===== src/rtl/jts16b_mcu_busarb.sv =====
// -----------------------------------------------------------------------------
// jts16b_mcu_busarb
//
// Lets the sound/protection MCU borrow the 68000 main bus. It keeps the MCU
// in reset until a number of vertical interrupts have passed. It turns each
// MCU external-memory strobe into one 68000 bus-request/grant/acknowledge
// handshake plus one access to the main-bus mapper. The MCU is stalled while
// the handshake runs.
//
// Ports
//   clk24, rst24       MCU-domain clock, asynchronous active-high reset
//   mcu_en_i           MCU fitted; low holds the MCU in reset and the FSM idle
//   vint_i             vertical interrupt level (asynchronous)
//   mcu_rst_o          MCU reset, active-high
//   mcu_acc_i          MCU external access strobe (level, clk24 domain)
//   mcu_wr_i           access is a write
//   mcu_addr_i/dout_i  MCU address / write data
//   mcu_din_o          read data returned to the MCU (8'hFF on read timeout)
//   mcu_stall_o        freezes the MCU clock enable
//   cpu_brn_o          68000 bus request (active-low)
//   cpu_bgn_i          68000 bus grant (active-low, asynchronous)
//   cpu_bgackn_o       68000 bus-grant acknowledge (active-low)
//   bus_req_o/we_o     access request / write qualifier to the mapper
//   bus_addr_o/dout_o  latched access address / write data
//   bus_ok_i           mapper access complete (asynchronous level)
//   bus_din_i          mapper read data, stable while bus_ok_i is high
//   tout_flag_o        sticky: some access was aborted by the timeout
//
// Parameters
//   TOUT   cycles allowed in REQ or ACCESS before the access is aborted (>= 1)
//   BOOTV  vint rising edges counted before the MCU leaves reset
// -----------------------------------------------------------------------------
module jts16b_mcu_busarb #(
  parameter int unsigned TOUT  = 255,
  parameter int unsigned BOOTV = 2
) (
  input  logic        clk24,
  input  logic        rst24,
  input  logic        mcu_en_i,
  input  logic        vint_i,
  output logic        mcu_rst_o,
  input  logic        mcu_acc_i,
  input  logic        mcu_wr_i,
  input  logic [15:0] mcu_addr_i,
  input  logic [7:0]  mcu_dout_i,
  output logic [7:0]  mcu_din_o,
  output logic        mcu_stall_o,
  output logic        cpu_brn_o,
  input  logic        cpu_bgn_i,
  output logic        cpu_bgackn_o,
  output logic        bus_req_o,
  output logic        bus_we_o,
  output logic [15:0] bus_addr_o,
  output logic [7:0]  bus_dout_o,
  input  logic        bus_ok_i,
  input  logic [7:0]  bus_din_i,
  output logic        tout_flag_o
);

  localparam int unsigned TW = $clog2(TOUT + 1);
  localparam int unsigned BW = $clog2(BOOTV + 2);

  // The TOUT-th cycle spent in REQ or ACCESS is the last one.
  localparam logic [TW-1:0] TOUT_LAST = TW'(TOUT - 1);
  localparam logic [TW-1:0] TOUT_MAX  = TW'(TOUT);
  localparam logic [BW-1:0] BOOT_LAST = BW'(BOOTV);

  typedef enum logic [2:0] {
    ST_IDLE,
    ST_REQ,
    ST_GRANT,
    ST_ACCESS,
    ST_DONE,
    ST_REL
  } state_t;

  // ---------------------------------------------------------------------------
  // Synchronisers. The grant resets to its inactive (high) level so that no
  // grant can be seen while reset is released.
  // ---------------------------------------------------------------------------
  logic [1:0] vint_sync_q, bgn_sync_q, ok_sync_q;
  logic       vint_s, bgn_s, ok_s;

  always_ff @(posedge clk24 or posedge rst24) begin
    if (rst24) begin
      vint_sync_q <= 2'b00;
      bgn_sync_q  <= 2'b11;
      ok_sync_q   <= 2'b00;
    end else begin
      // NOTE: non-blocking assignments let every flop sample the old value
      // of its neighbour, so the two stages really are two clock delays.
      vint_sync_q <= {vint_sync_q[0], vint_i};
      bgn_sync_q  <= {bgn_sync_q[0],  cpu_bgn_i};
      ok_sync_q   <= {ok_sync_q[0],   bus_ok_i};
    end
  end

  assign vint_s = vint_sync_q[1];
  assign bgn_s  = bgn_sync_q[1];
  assign ok_s   = ok_sync_q[1];

  // ---------------------------------------------------------------------------
  // State and datapath registers
  // ---------------------------------------------------------------------------
  state_t          state_q,     state_d;
  logic            vint_prev_q;
  logic            acc_prev_q;
  logic [BW-1:0]   boot_cnt_q,  boot_cnt_d;
  logic            mcu_rst_q,   mcu_rst_d;
  logic [TW-1:0]   tout_cnt_q,  tout_cnt_d;
  logic [15:0]     bus_addr_q,  bus_addr_d;
  logic [7:0]      bus_dout_q,  bus_dout_d;
  logic            bus_we_q,    bus_we_d;
  logic [7:0]      mcu_din_q,   mcu_din_d;
  logic            tout_flag_q, tout_flag_d;

  logic vint_rise, acc_rise;
  logic start, data_hit, tout_hit, tout_expired;

  assign vint_rise    = vint_s & ~vint_prev_q;
  // The strobe already lives in clk24, so it is edge-detected directly.
  assign acc_rise     = mcu_acc_i & ~acc_prev_q;
  assign tout_expired = (tout_cnt_q >= TOUT_LAST);

  // ---------------------------------------------------------------------------
  // Boot counter: the MCU leaves reset one cycle after the count is reached.
  // ---------------------------------------------------------------------------
  always_comb begin
    boot_cnt_d = boot_cnt_q;
    if (!mcu_en_i) begin
      boot_cnt_d = '0;
    end else if (vint_rise && (boot_cnt_q < BOOT_LAST)) begin
      boot_cnt_d = boot_cnt_q + BW'(1);
    end
    mcu_rst_d = !mcu_en_i || (boot_cnt_q < BOOT_LAST);
  end

  // ---------------------------------------------------------------------------
  // Access FSM, next state
  // ---------------------------------------------------------------------------
  always_comb begin
    // NOTE: every signal written here gets a default first, so no path
    // through the case statement can leave one unassigned and infer a latch.
    state_d  = state_q;
    start    = 1'b0;
    data_hit = 1'b0;
    tout_hit = 1'b0;

    unique case (state_q)
      ST_IDLE: begin
        if (acc_rise && !mcu_rst_q) begin
          state_d = ST_REQ;
          start   = 1'b1;
        end
      end
      // A grant that arrives together with the timeout is still honoured.
      ST_REQ: begin
        if (!bgn_s) begin
          state_d = ST_GRANT;
        end else if (tout_expired) begin
          state_d  = ST_DONE;
          tout_hit = 1'b1;
        end
      end
      ST_GRANT: state_d = ST_ACCESS;
      ST_ACCESS: begin
        if (ok_s) begin
          state_d  = ST_DONE;
          data_hit = 1'b1;
        end else if (tout_expired) begin
          state_d  = ST_DONE;
          tout_hit = 1'b1;
        end
      end
      ST_DONE: state_d = ST_REL;
      // The strobe must drop before IDLE, so a held strobe is one access.
      ST_REL: begin
        if (!mcu_acc_i) state_d = ST_IDLE;
      end
      default: state_d = ST_IDLE;
    endcase

    // Disabling the MCU wins over everything and abandons any access.
    if (!mcu_en_i) begin
      state_d  = ST_IDLE;
      start    = 1'b0;
      data_hit = 1'b0;
      tout_hit = 1'b0;
    end
  end

  // ---------------------------------------------------------------------------
  // Timeout counter: restarts on entry to REQ and to ACCESS, saturating.
  // ---------------------------------------------------------------------------
  always_comb begin
    tout_cnt_d = tout_cnt_q;
    if (!mcu_en_i) begin
      tout_cnt_d = '0;
    end else if ((state_d != state_q) &&
                 ((state_d == ST_REQ) || (state_d == ST_ACCESS))) begin
      tout_cnt_d = '0;
    end else if (((state_q == ST_REQ) || (state_q == ST_ACCESS)) &&
                 (tout_cnt_q != TOUT_MAX)) begin
      tout_cnt_d = tout_cnt_q + TW'(1);
    end
  end

  // ---------------------------------------------------------------------------
  // Datapath next state
  // ---------------------------------------------------------------------------
  always_comb begin
    bus_addr_d  = bus_addr_q;
    bus_dout_d  = bus_dout_q;
    bus_we_d    = bus_we_q;
    mcu_din_d   = mcu_din_q;
    tout_flag_d = tout_flag_q;

    if (start) begin
      bus_addr_d = mcu_addr_i;
      bus_dout_d = mcu_dout_i;
      bus_we_d   = mcu_wr_i;
    end

    // bus_din_i is stable by the time the synchronised ok is seen.
    if (data_hit && !bus_we_q) mcu_din_d = bus_din_i;

    if (tout_hit) begin
      tout_flag_d = 1'b1;
      if (!bus_we_q) mcu_din_d = 8'hFF;
    end

    if (!mcu_en_i) tout_flag_d = 1'b0;
  end

  always_ff @(posedge clk24 or posedge rst24) begin
    if (rst24) begin
      state_q     <= ST_IDLE;
      vint_prev_q <= 1'b0;
      acc_prev_q  <= 1'b0;
      boot_cnt_q  <= '0;
      mcu_rst_q   <= 1'b1;
      tout_cnt_q  <= '0;
      bus_addr_q  <= 16'h0000;
      bus_dout_q  <= 8'h00;
      bus_we_q    <= 1'b0;
      mcu_din_q   <= 8'hFF;
      tout_flag_q <= 1'b0;
    end else begin
      state_q     <= state_d;
      vint_prev_q <= vint_s;
      acc_prev_q  <= mcu_acc_i;
      boot_cnt_q  <= boot_cnt_d;
      mcu_rst_q   <= mcu_rst_d;
      tout_cnt_q  <= tout_cnt_d;
      bus_addr_q  <= bus_addr_d;
      bus_dout_q  <= bus_dout_d;
      bus_we_q    <= bus_we_d;
      mcu_din_q   <= mcu_din_d;
      tout_flag_q <= tout_flag_d;
    end
  end

  // ---------------------------------------------------------------------------
  // Outputs. These are decoded from the state register, so reset (which
  // forces IDLE) releases the bus asynchronously. The stall also covers the
  // strobe cycle itself, so the MCU never runs past an access it issued.
  // ---------------------------------------------------------------------------
  assign mcu_stall_o  = start || (state_q == ST_REQ) ||
                        (state_q == ST_GRANT) || (state_q == ST_ACCESS);
  assign cpu_brn_o    = (state_q != ST_REQ);
  assign cpu_bgackn_o = !((state_q == ST_GRANT) || (state_q == ST_ACCESS));
  assign bus_req_o    = (state_q == ST_ACCESS);
  assign bus_we_o     = bus_we_q;
  assign bus_addr_o   = bus_addr_q;
  assign bus_dout_o   = bus_dout_q;
  assign mcu_din_o    = mcu_din_q;
  assign mcu_rst_o    = mcu_rst_q;
  assign tout_flag_o  = tout_flag_q;

endmodule


===== config.mk =====
export PLATFORM = asap7
export DESIGN_NAME = jts16b_mcu_busarb
export DESIGN_NICKNAME = d
export VERILOG_FILES = /design/src/rtl/jts16b_mcu_busarb.sv
export SDC_FILE = /design/constraint.sdc
export NUM_CORES = 1
export LEC_CHECK = 0
export ABC_AREA = 1
export BUFFER_PORTS_ARGS = -buffer_cell BUFx2_ASAP7_75t_R
export CAP_MARGIN = 20
export CELL_PAD_IN_SITES_DETAIL_PLACEMENT = 0
export CELL_PAD_IN_SITES_GLOBAL_PLACEMENT = 2
export CORE_ASPECT_RATIO = 1.25
export CORE_UTILIZATION = 39
export CORNER = BC
export CTS_BUF_LIST = BUFx8_ASAP7_75t_R BUFx16f_ASAP7_75t_R
export DETAILED_ROUTE_END_ITERATION = 8
export PLACE_DENSITY = 0.95
export SLEW_MARGIN = 20
export SYNTH_ARGS = -nofsm -noshare
export SYNTH_HDL_FRONTEND = slang
export SYNTH_SLANG_ARGS = --single-unit

===== constraint.sdc =====
# times in ps, capacitances in fF
create_clock -name clk24 -period 410 [get_ports clk24]
set_clock_uncertainty 10 [all_clocks]
set_input_delay 41 -clock clk24 [delete_from_list [all_inputs] [get_ports clk24]]
set_output_delay 41 -clock clk24 [all_outputs]
set_load 3 [all_outputs]

## Word level (Yosys, flattened, before mapping)

Cells that the tools add are included.

- $add $sub $neg: 2
- $lt $le $gt $ge: 2
- Equal/unequal tests: 13
- Muxes and demuxes: 28
- Bitwise operators: 4
- Reduce and logical (&&, ||, !) cells: 17

Operator list:

| operator | number |
|---|---|
| $mux 8 | 6 |
| $mux 3 | 6 |
| $pmux 3 s6 | 1 |
| $mux 1 | 12 |
| $eq 3x2->1 const B | 3 |
| $add 8x1->8 const B | 1 |
| $ge 8x8->1 const B | 1 |
| $ne 8x8->1 const B | 1 |
| $logic_or 1x1->1 | 7 |
| $eq 3x1->1 const B | 2 |
| $eq 3x3->1 const B | 2 |
| $ne 3x1->1 const B | 2 |
| $logic_and 1x1->1 | 5 |
| $logic_not 1->1 | 4 |
| $mux 2 | 2 |
| $ne 2x1->1 const B | 2 |
| $logic_not 3->1 | 1 |
| $ne 3x3->1 | 1 |
| $add 2x1->2 const B | 1 |
| $and 1x1->1 | 2 |
| $lt 2x2->1 const B | 1 |
| $not 1->1 | 2 |
| $pmux 1 s2 | 1 |

- Register bits: 56
- Input bits: 40
- Output and inout bits: 39

## Depth between registers and ports, before layout

Gate-level depths: netlist of the first run.

- Depth in word-level cells: 11
- Depth in mapped cells: 10

## Worst setup path after synthesis of the first run

OpenSTA, ideal clock, no wires.

- Path type: reg2out
- Start point: register state_q[2]
- End point: output mcu_stall_o
- Arrival time: 184.2 ps
- Data required time: 359.0 ps
- Setup slack: 174.8 ps
- Cell stages (with the launch flop): 8
- Path buffers: 2
- Cell sequence: DFFASRHQNx1 AND2x2 AND3x1 BUFx2 AND2x2 INVx2 BUFx2 OAI21x1

- Word-level cells in the longest chain between the ends: 6

Ends and longest elaborated chain:

| element | line | RTL |
|---|---|---|
| start, declared | 105 | `state_t state_q, state_d;` |
| start signal, assigned | 249 | `state_q <= state_d;` |
| $logic_not 3->1 | 149 | `unique case (state_q)` |
| $mux 1 | 149 |  |
| $mux 1 | 184 | `if (!mcu_en_i) begin` |
| $logic_or 1x1->1 (2 in a row) | 268 | `assign mcu_stall_o = start \|\| (state_q == ST_REQ) \|\|` |
| $logic_or 1x1->1 * | 269 | `(state_q == ST_GRANT) \|\| (state_q == ST_ACCESS);` |
| end, declared | 47 | `output logic mcu_stall_o,` |

Mark *: on every way between the ends. The rest lies on a longest branch, timed or not.

## Worst setup path in the final report of the first run

Same ends and word-level chain as after synthesis.

==> results of run 1 <==
metal layers:
metal  part of all wire  GRT usage
M4                 0.13    0.03635
M3                 0.49     0.1256
M5                0.033    0.02058
M6                    0          0
M2                 0.35     0.1329
M7                    0          0
worst max path at each step:
stage	endpoint	slack, ps	cells past startpoint
2_1_floorplan	mcu_stall_o	175	7
3_3_place_gp	tout_cnt_q[7]$_DFFE_PP0P_	131	6
3_5_place_dp	mcu_stall_o	132	7
4_1_cts	mcu_stall_o	90	7
5_1_grt	mcu_stall_o	77	7
6_report	mcu_stall_o	87	7
cells in the final DEF, fill, tap and decap left out, drive strengths merged:
cell       instances
BUF               89
INV               62
DFFASRHQN         56
TIEHI             56
AND3              29
AO21              27
NOR2              21
NAND2             14
AND2              10
OAI21              9
NOR3               8
AO221              8
XOR2               4
OA21               3
AOI21              3
NAND3              2
OR2                1
XNOR2              1
AND4               1
OA211              1
OR3                1
OR4                1
where the power goes:
group / internal, mW / leakage, nW / switching [mW] / total, mW
clock: 0.0592 / 0.908 / 0.0675 / 0.127
sequential: 0.153 / 6.10 / 0.00501 / 0.158
combinational: 0.0239 / 18.4 / 0.0368 / 0.0608
layout make-up:
cell class / instances / area, um^2 / share of cell area
flip-flops and latches: 56 / 21.23 / 0.4049
multi-input cells: 144 / 16.14 / 0.3078
repair buffers: 84 / 6.299 / 0.1201
inverters: 59 / 2.770 / 0.05284
well taps: 84 / 2.449 / 0.04672
tie cells: 56 / 2.449 / 0.04672
clock buffers: 5 / 0.8748 / 0.01669
clock inverters: 3 / 0.2187 / 0.004171
cells by family after synthesis:
| group | Yosys count | synth area share |
|---|---|---|
| compound gates | 51 | 0.1290 |
| buf+inv | 73 | 0.09807 |
| flops | 56 | 0.5118 |
| xor+xnor | 5 | 0.01968 |
| other cells | 1 | 0.001054 |
| simple gates | 88 | 0.2404 |
synth_stat cells:
| library cell | count | share of area |
|---|---|---|
| BUFx12f | 1 | 0.0063 |
| OA21x2 | 3 | 0.0074 |
| XNOR2x2 | 1 | 0.0039 |
| AO21x1 | 27 | 0.057 |
| INVx1 | 53 | 0.056 |
| NAND3x1 | 2 | 0.0077 |
| NOR3x2 | 8 | 0.056 |
| AO221x1 | 8 | 0.028 |
| TIEHIx1 | 1 | 0.0011 |
| AND2x2 | 10 | 0.021 |
| OR4x1 | 1 | 0.0025 |
| XOR2x2 | 3 | 0.012 |
| AND3x1 | 28 | 0.059 |
| OR2x2 | 1 | 0.0021 |
| OA211x2 | 1 | 0.0028 |
| NOR2x1 | 19 | 0.040 |
| INVx2 | 3 | 0.0042 |
| OR3x1 | 1 | 0.0021 |
| DFFASRHQNx1 | 56 | 0.51 |
| INVx4 | 3 | 0.0063 |
| BUFx6f | 1 | 0.0035 |
| NAND2x1 | 10 | 0.021 |
| NOR2x2 | 2 | 0.0070 |
| NAND2x2 | 4 | 0.014 |
| BUFx2 | 10 | 0.018 |
| AOI21x1 | 3 | 0.0084 |
| XOR2x1 | 1 | 0.0042 |
| AND3x4 | 1 | 0.0049 |
| OAI21x1 | 9 | 0.025 |
| BUFx3 | 2 | 0.0042 |
| AND4x1 | 1 | 0.0025 |
critical path, stage by stage (launching register included):
cell,delay [ps]
DFFASRHQNx1,63
AND2x2,26
AND3x1,15
BUFx3,27
AND2x2,26
INVx2,31
OAI21x1,15
BUFx2,20
sequential cells by signal, indices dropped and copies added, names as in the netlist:
name,count
mcu_rst_o,1
bus_addr_o,16
vint_sync_q,2
mcu_din_o,8
bus_dout_o,8
bgn_sync_q,2
tout_flag_o,1
tout_cnt_q,8
acc_prev_q,1
state_q,3
ok_sync_q,2
vint_prev_q,1
boot_cnt_q,2
bus_we_o,1
==> summary.md, run 1 <==
| Metric | Value |
|---|---|
| Status | `completed` |
| Die ar. | `151.9 um^2` |
| Die Span Y | `13.53 um` |
| H-tree Lvls | `2` |
| M3 wire len | `363 um` |
| Row cnt | `42` |
| Vias post-DR | `2,745` |
| Sequential fraction of the synthesis area | `0.5118` |
| Clock Pin Slew Worst Setup and Hold Paths | `15 ps` |
| Final #Nets | `446` |
| First-pass GRT wire length | `1252 um` |
| Final core occ | `0.5036` |
| Peak fanout along the critical path | `26` |
| Starting Density | `0.3985` |
| CTS tree | `built` |
| Clk sinks | `56` |
| Antenna Nets Post-Route | `0` |
| Min Hold Slack | `2.100 ps` |
| Reg2Reg Setup Slack | `157 ps` |
| Final Max Slew Viols | `0` |
| Pin count of the biggest net entering global routing | `57` |
| P_leak | `25.45 nW` |
| Placer Congestion | `0.5510` |
| Hold path startpoint | `cpu_bgn_i` |
| Hold path endpoint | `bgn_sync_q[0]$_DFF_PP1_` |
| Crit. End Element | `output port` |
| Final min period | `322.8 ps` |
| M4 wire length | `95 um` |
| Post-CTS setup buffer count | `0` |
| Path depth of the worst reg2reg path | `10` |
| Critical path startpoint category | `flip-flop` |
| Via density | `5.591` |
| PwrDens | `6594 nW/um^2` |
| Fmax | `3098 MHz` |
| Synth cell types | `31` |
| Worst Tran Pin Value | `210.6 ps` |
| RSZ-0062 raised after global routing | `false` |
| Core ar. | `104.1 um^2` |
| Worst skew pair latency | `38 ps` |
| Relative slew slack | `0.3419` |
| Worst path arrival time | `272 ps` |
| Number of diodes | `0` |
| Final WS setup | `87.23 ps` |
| CTS buffer count | `5` |
| Maximum VDD drop | `2.668 mV` |
| Placement Setup Slack | `132.1 ps` |
| Pre-Repair DR Iteration Count | `4` |
| Mapped Cells | `274` |
| Total track usage | `0.06407` |
| Root Driver | `BUFx8` |
| Placed inst area | `51.04 um^2` |
| Fin. Hold Viols | `0` |
| Worst r2r src | `state_q[2]$_DFF_PP0_` |
| Hold path cells | `2` |
| Port Buf Inserts | `78` |
| Final Non-Filler Cells | `491` |
| Critical path startpoint | `state_q[2]$_DFF_PP0_` |
| GRT overflow | `0` |
| Post-CTS sizing | `0` |
| Initial DRC count | `65` |
| Max Buffers Root-to-Sink | `2` |
| Layout fillers | `575` |
| Ratio of cells with drive above 1 in the final layout | `0.3268` |
| Critical R2R Capture | `tout_cnt_q[6]$_DFFE_PP0P_` |
| Synthesized flop and latch total | `56` |
| Die X | `11.22 um` |
| TNS Setup | `0 ps` |
| M2 WL | `263 um` |
| Critical path class | `reg -> out` |
| WL final | `747 um` |
| Finished Cell Area | `52.43 um^2` |
| Drt drc | `0` |
| Min-Delay Path Class | `in -> reg` |
| Final Power | `0.3457 mW` |
| Final setup fails | `0` |
| Syn_area_per_cell | `0.1514 um^2` |
| Routed wire length per instance | `1.521 um` |
| Synth Warn # | `1` |
| WP data required | `359 ps` |
| Placed cells | `479` |
| Max-cap violations | `0` |
| Period utilization | `0.7873` |
| Layout area overhead | `26.40%` |
| Post-synthesis instance area | `41.48 um^2` |
| HPWL reported at the end of detailed placement | `574.7 um` |
| Hold-fix buffer count after cts | `4` |
| Vias in the first global route | `2,743` |
| Top-level port count | `79` |
(Power assumes the default switching activity.)
==> inputs of run 2 (changes only) <==
--- a/config.mk
+++ b/config.mk
@@ -11,11 +11,11 @@
 export CELL_PAD_IN_SITES_DETAIL_PLACEMENT = 0
 export CELL_PAD_IN_SITES_GLOBAL_PLACEMENT = 2
 export CORE_ASPECT_RATIO = 1.25
-export CORE_UTILIZATION = 39
+export CORE_UTILIZATION = 32
 export CORNER = BC
 export CTS_BUF_LIST = BUFx8_ASAP7_75t_R BUFx16f_ASAP7_75t_R
 export DETAILED_ROUTE_END_ITERATION = 8
-export PLACE_DENSITY = 0.95
+export PLACE_DENSITY = 0.85
 export SLEW_MARGIN = 20
 export SYNTH_ARGS = -nofsm -noshare
 export SYNTH_HDL_FRONTEND = slang
==> constraint.sdc (replaced) <==
# times in ps, capacitances in fF
create_clock -name clk24 -period 270 [get_ports clk24]
set_clock_uncertainty 10 [all_clocks]
set_input_delay 27 -clock clk24 [delete_from_list [all_inputs] [get_ports clk24]]
set_output_delay 27 -clock clk24 [all_outputs]
set_load 3 [all_outputs]
==> run 2 against run 1 <==
  * Non-clock buffer count increased by 44
  * Critical endpoint unchanged
  * Clock power increased by 65%
  * Core utilization decreased by 6.0 points
  * Hold slack improved by 2.6 ps
  * Cell count increased by 11%
  * Largest cell class unchanged
  * Total power increased by 60%
  * Largest power group unchanged
  * Combinational power increased by 74%
  * Global-route usage decreased by 0.61 points
  * Sequential share of layout area decreased by 2.5 points
  * Setup slack got worse by 68 ps
==> summary.md, run 2 (same netlist as run 1, synthesis figures left out) <==
| Metric | Value |
|---|---|
| Status | `completed` |
| Number of diodes | `0 (unchanged)` |
| Placed inst area | `51.39 um^2 (+0.69%)` |
| CTS buffer count | `5 (unchanged)` |
| PwrDens | `9926 nW/um^2 (+51%)` |
| Final Max Slew Viols | `0 (unchanged)` |
| GRT overflow | `0 (unchanged)` |
| Via density | `5.344 (-4.4%)` |
| Hold path cells | `3 (+1)` |
| Worst Tran Pin Value | `130.6 ps (-80.00 ps)` |
| RSZ-0062 raised after global routing | `false` |
| WL final | `795 um (+6.4%)` |
| Final #Nets | `490 (+9.9%)` |
| Die ar. | `179.4 um^2 (+18%)` |
| TNS Setup | `0 ps (unchanged)` |
| First-pass GRT wire length | `1340 um (+7.0%)` |
| WP data required | `233 ps (-126 ps)` |
| Final Power | `0.5547 mW (+60%)` |
| Maximum VDD drop | `4.019 mV (+51%)` |
| Core ar. | `126.1 um^2 (+21%)` |
| Antenna Nets Post-Route | `0 (unchanged)` |
| Layout area overhead | `34.73%` |
| Starting Density | `0.3290 (-0.06948)` |
| Fmax | `3987 MHz` |
| Clock Pin Slew Worst Setup and Hold Paths | `15 ps (about the same)` |
| Placed cells | `490 (+2.3%)` |
| Vias in the first global route | `2,967 (+8.2%)` |
| Post-CTS sizing | `0 (unchanged)` |
| Final min period | `250.8 ps` |
| Most common cell after layout, fill and taps aside | `BUFx2` |
| Crit. End Element | `output port` |
| Drt drc | `0 (unchanged)` |
| Worst path arrival time | `214 ps (-58 ps)` |
| Max-cap violations | `0 (unchanged)` |
| Row cnt | `46 (+9.5%)` |
| Finished Cell Area | `55.89 um^2 (+6.6%)` |
| Top-level port count | `79 (unchanged)` |
| Hold path startpoint | `mcu_acc_i` |
| Relative slew slack | `0.5919 (+0.2500)` |
| Initial DRC count | `55 (-15%)` |
| Worst r2r src | `state_q[2]$_DFF_PP0_` |
| Placer Congestion | `0.5436 (-1.3%)` |
| Critical path startpoint category | `flip-flop` |
| FF+latch area | `21.23 um^2 (unchanged)` |
| Total track usage | `0.05793 (-0.006138)` |
| Path depth of the worst reg2reg path | `10 (unchanged)` |
| Pre-Repair DR Iteration Count | `3 (-1)` |
| Pin count of the biggest net entering global routing | `36 (-37%)` |
| Critical path startpoint | `state_q[2]$_DFF_PP0_` |
| Port Buf Inserts | `78 (unchanged)` |
| Most frequent cells in the layout | `BUFx2 (123), DFFASRHQNx1 (56), TIEHIx1 (56)` |
| Final setup fails | `0 (unchanged)` |
| Largest register FFs | `16 (unchanged)` |
| Root Driver | `BUFx8` |
| Final core occ | `0.4432 (-0.06042)` |
| Period utilization | `0.9290` |
| Worst skew pair latency | `39 ps (about the same)` |
| HPWL reported at the end of detailed placement | `591.7 um (+3.0%)` |
| Area of the multi-input gates | `16.14 um^2 (unchanged)` |
| CTS tree | `built` |
| H-tree Lvls | `2 (unchanged)` |
| Critical path class | `reg -> out` |
| Routed wire length per instance | `1.464 um (-3.8%)` |
| Final Non-Filler Cells | `543 (+11%)` |
| P_leak | `27.42 nW (+7.7%)` |
| Fin. Hold Viols | `0 (unchanged)` |
| Layout fillers | `650 (+13%)` |
| Die Span Y | `14.73 um (+8.9%)` |
| Peak fanout along the critical path | `13 (-50%)` |
| Ratio of cells with drive above 1 in the final layout | `0.3925 (+0.06568)` |
| Max Buffers Root-to-Sink | `2 (unchanged)` |
| Min-Delay Path Class | `in -> reg` |
| Vias post-DR | `2,902 (+5.7%)` |
| Die X | `12.18 um (+8.5%)` |
| Clk sinks | `56 (unchanged)` |
-- run 2: final cells by class --
type | instances | area share
Sequential cell | 56 | 0.3799
Inverter | 59 | 0.04957
Tap cell | 92 | 0.04800
Clock buffer | 6 | 0.01878
Tie cell | 56 | 0.04383
Clock inverter | 2 | 0.002870
Multi-Input combinational cell | 144 | 0.2888
Timing Repair Buffer | 128 | 0.1683
-- run 2: final timing paths --
path	end	slack, ps
worst max-delay path	mcu_stall_o	19
worst min-delay path	acc_prev_q$_DFF_PP0_	5
worst max register to register	tout_cnt_q[5]$_DFFE_PP0P_	29
worst min register to register	ok_sync_q[1]$_DFF_PP0_	22
max in group asynchronous	bus_dout_o[7]$_DFFE_PP0P_	169
min in group asynchronous	tout_flag_o$_DFFE_PP0P_	5
-- run 2: through the flow --
| stage | hold WS [ps] | setup slack, ps |
|---|---|---|
| after detailed placement | 18.17 | 32.25 |
| after floorplan | 7.028 | 48.76 |
| final | 4.656 | 19.16 |
| after global routing | 2.517 | 12.30 |
| after CTS | 0.01497 | 16.53 |
| after global placement | 18.17 | 34.37 |
-- run 2: metal layers --
metal  track usage  part of all wire  wire (um)
M2          0.1154              0.38        303
M3          0.1146              0.47        373
M4         0.03217              0.10         82
M5         0.02284             0.045         36
M6               0                 0          0
M7               0                 0          0
-- run 2: where the power goes --
part           switching (mW)  internal [mW]  total, mW  leakage, nW
clock                   0.104          0.105      0.209         1.03
sequential            0.00772          0.232      0.240         6.10
combinational          0.0591         0.0468      0.106         20.3
total                   0.170          0.384      0.555         27.4
-- run 2: critical path, stage by stage, from the launching register on --
cell and delay, ps:
DFFASRHQNx1 64, AND2x2 26, AND3x1 17, AND2x2 19, INVx2 17, OAI21x1 11, BUFx2 19
-- run 2: repair_timing --
action	in CTS	in global routing
hold buffers	43	2
setup buffers	0	0
hold endpoints to repair	37	2
setup endpoints to repair	0	0
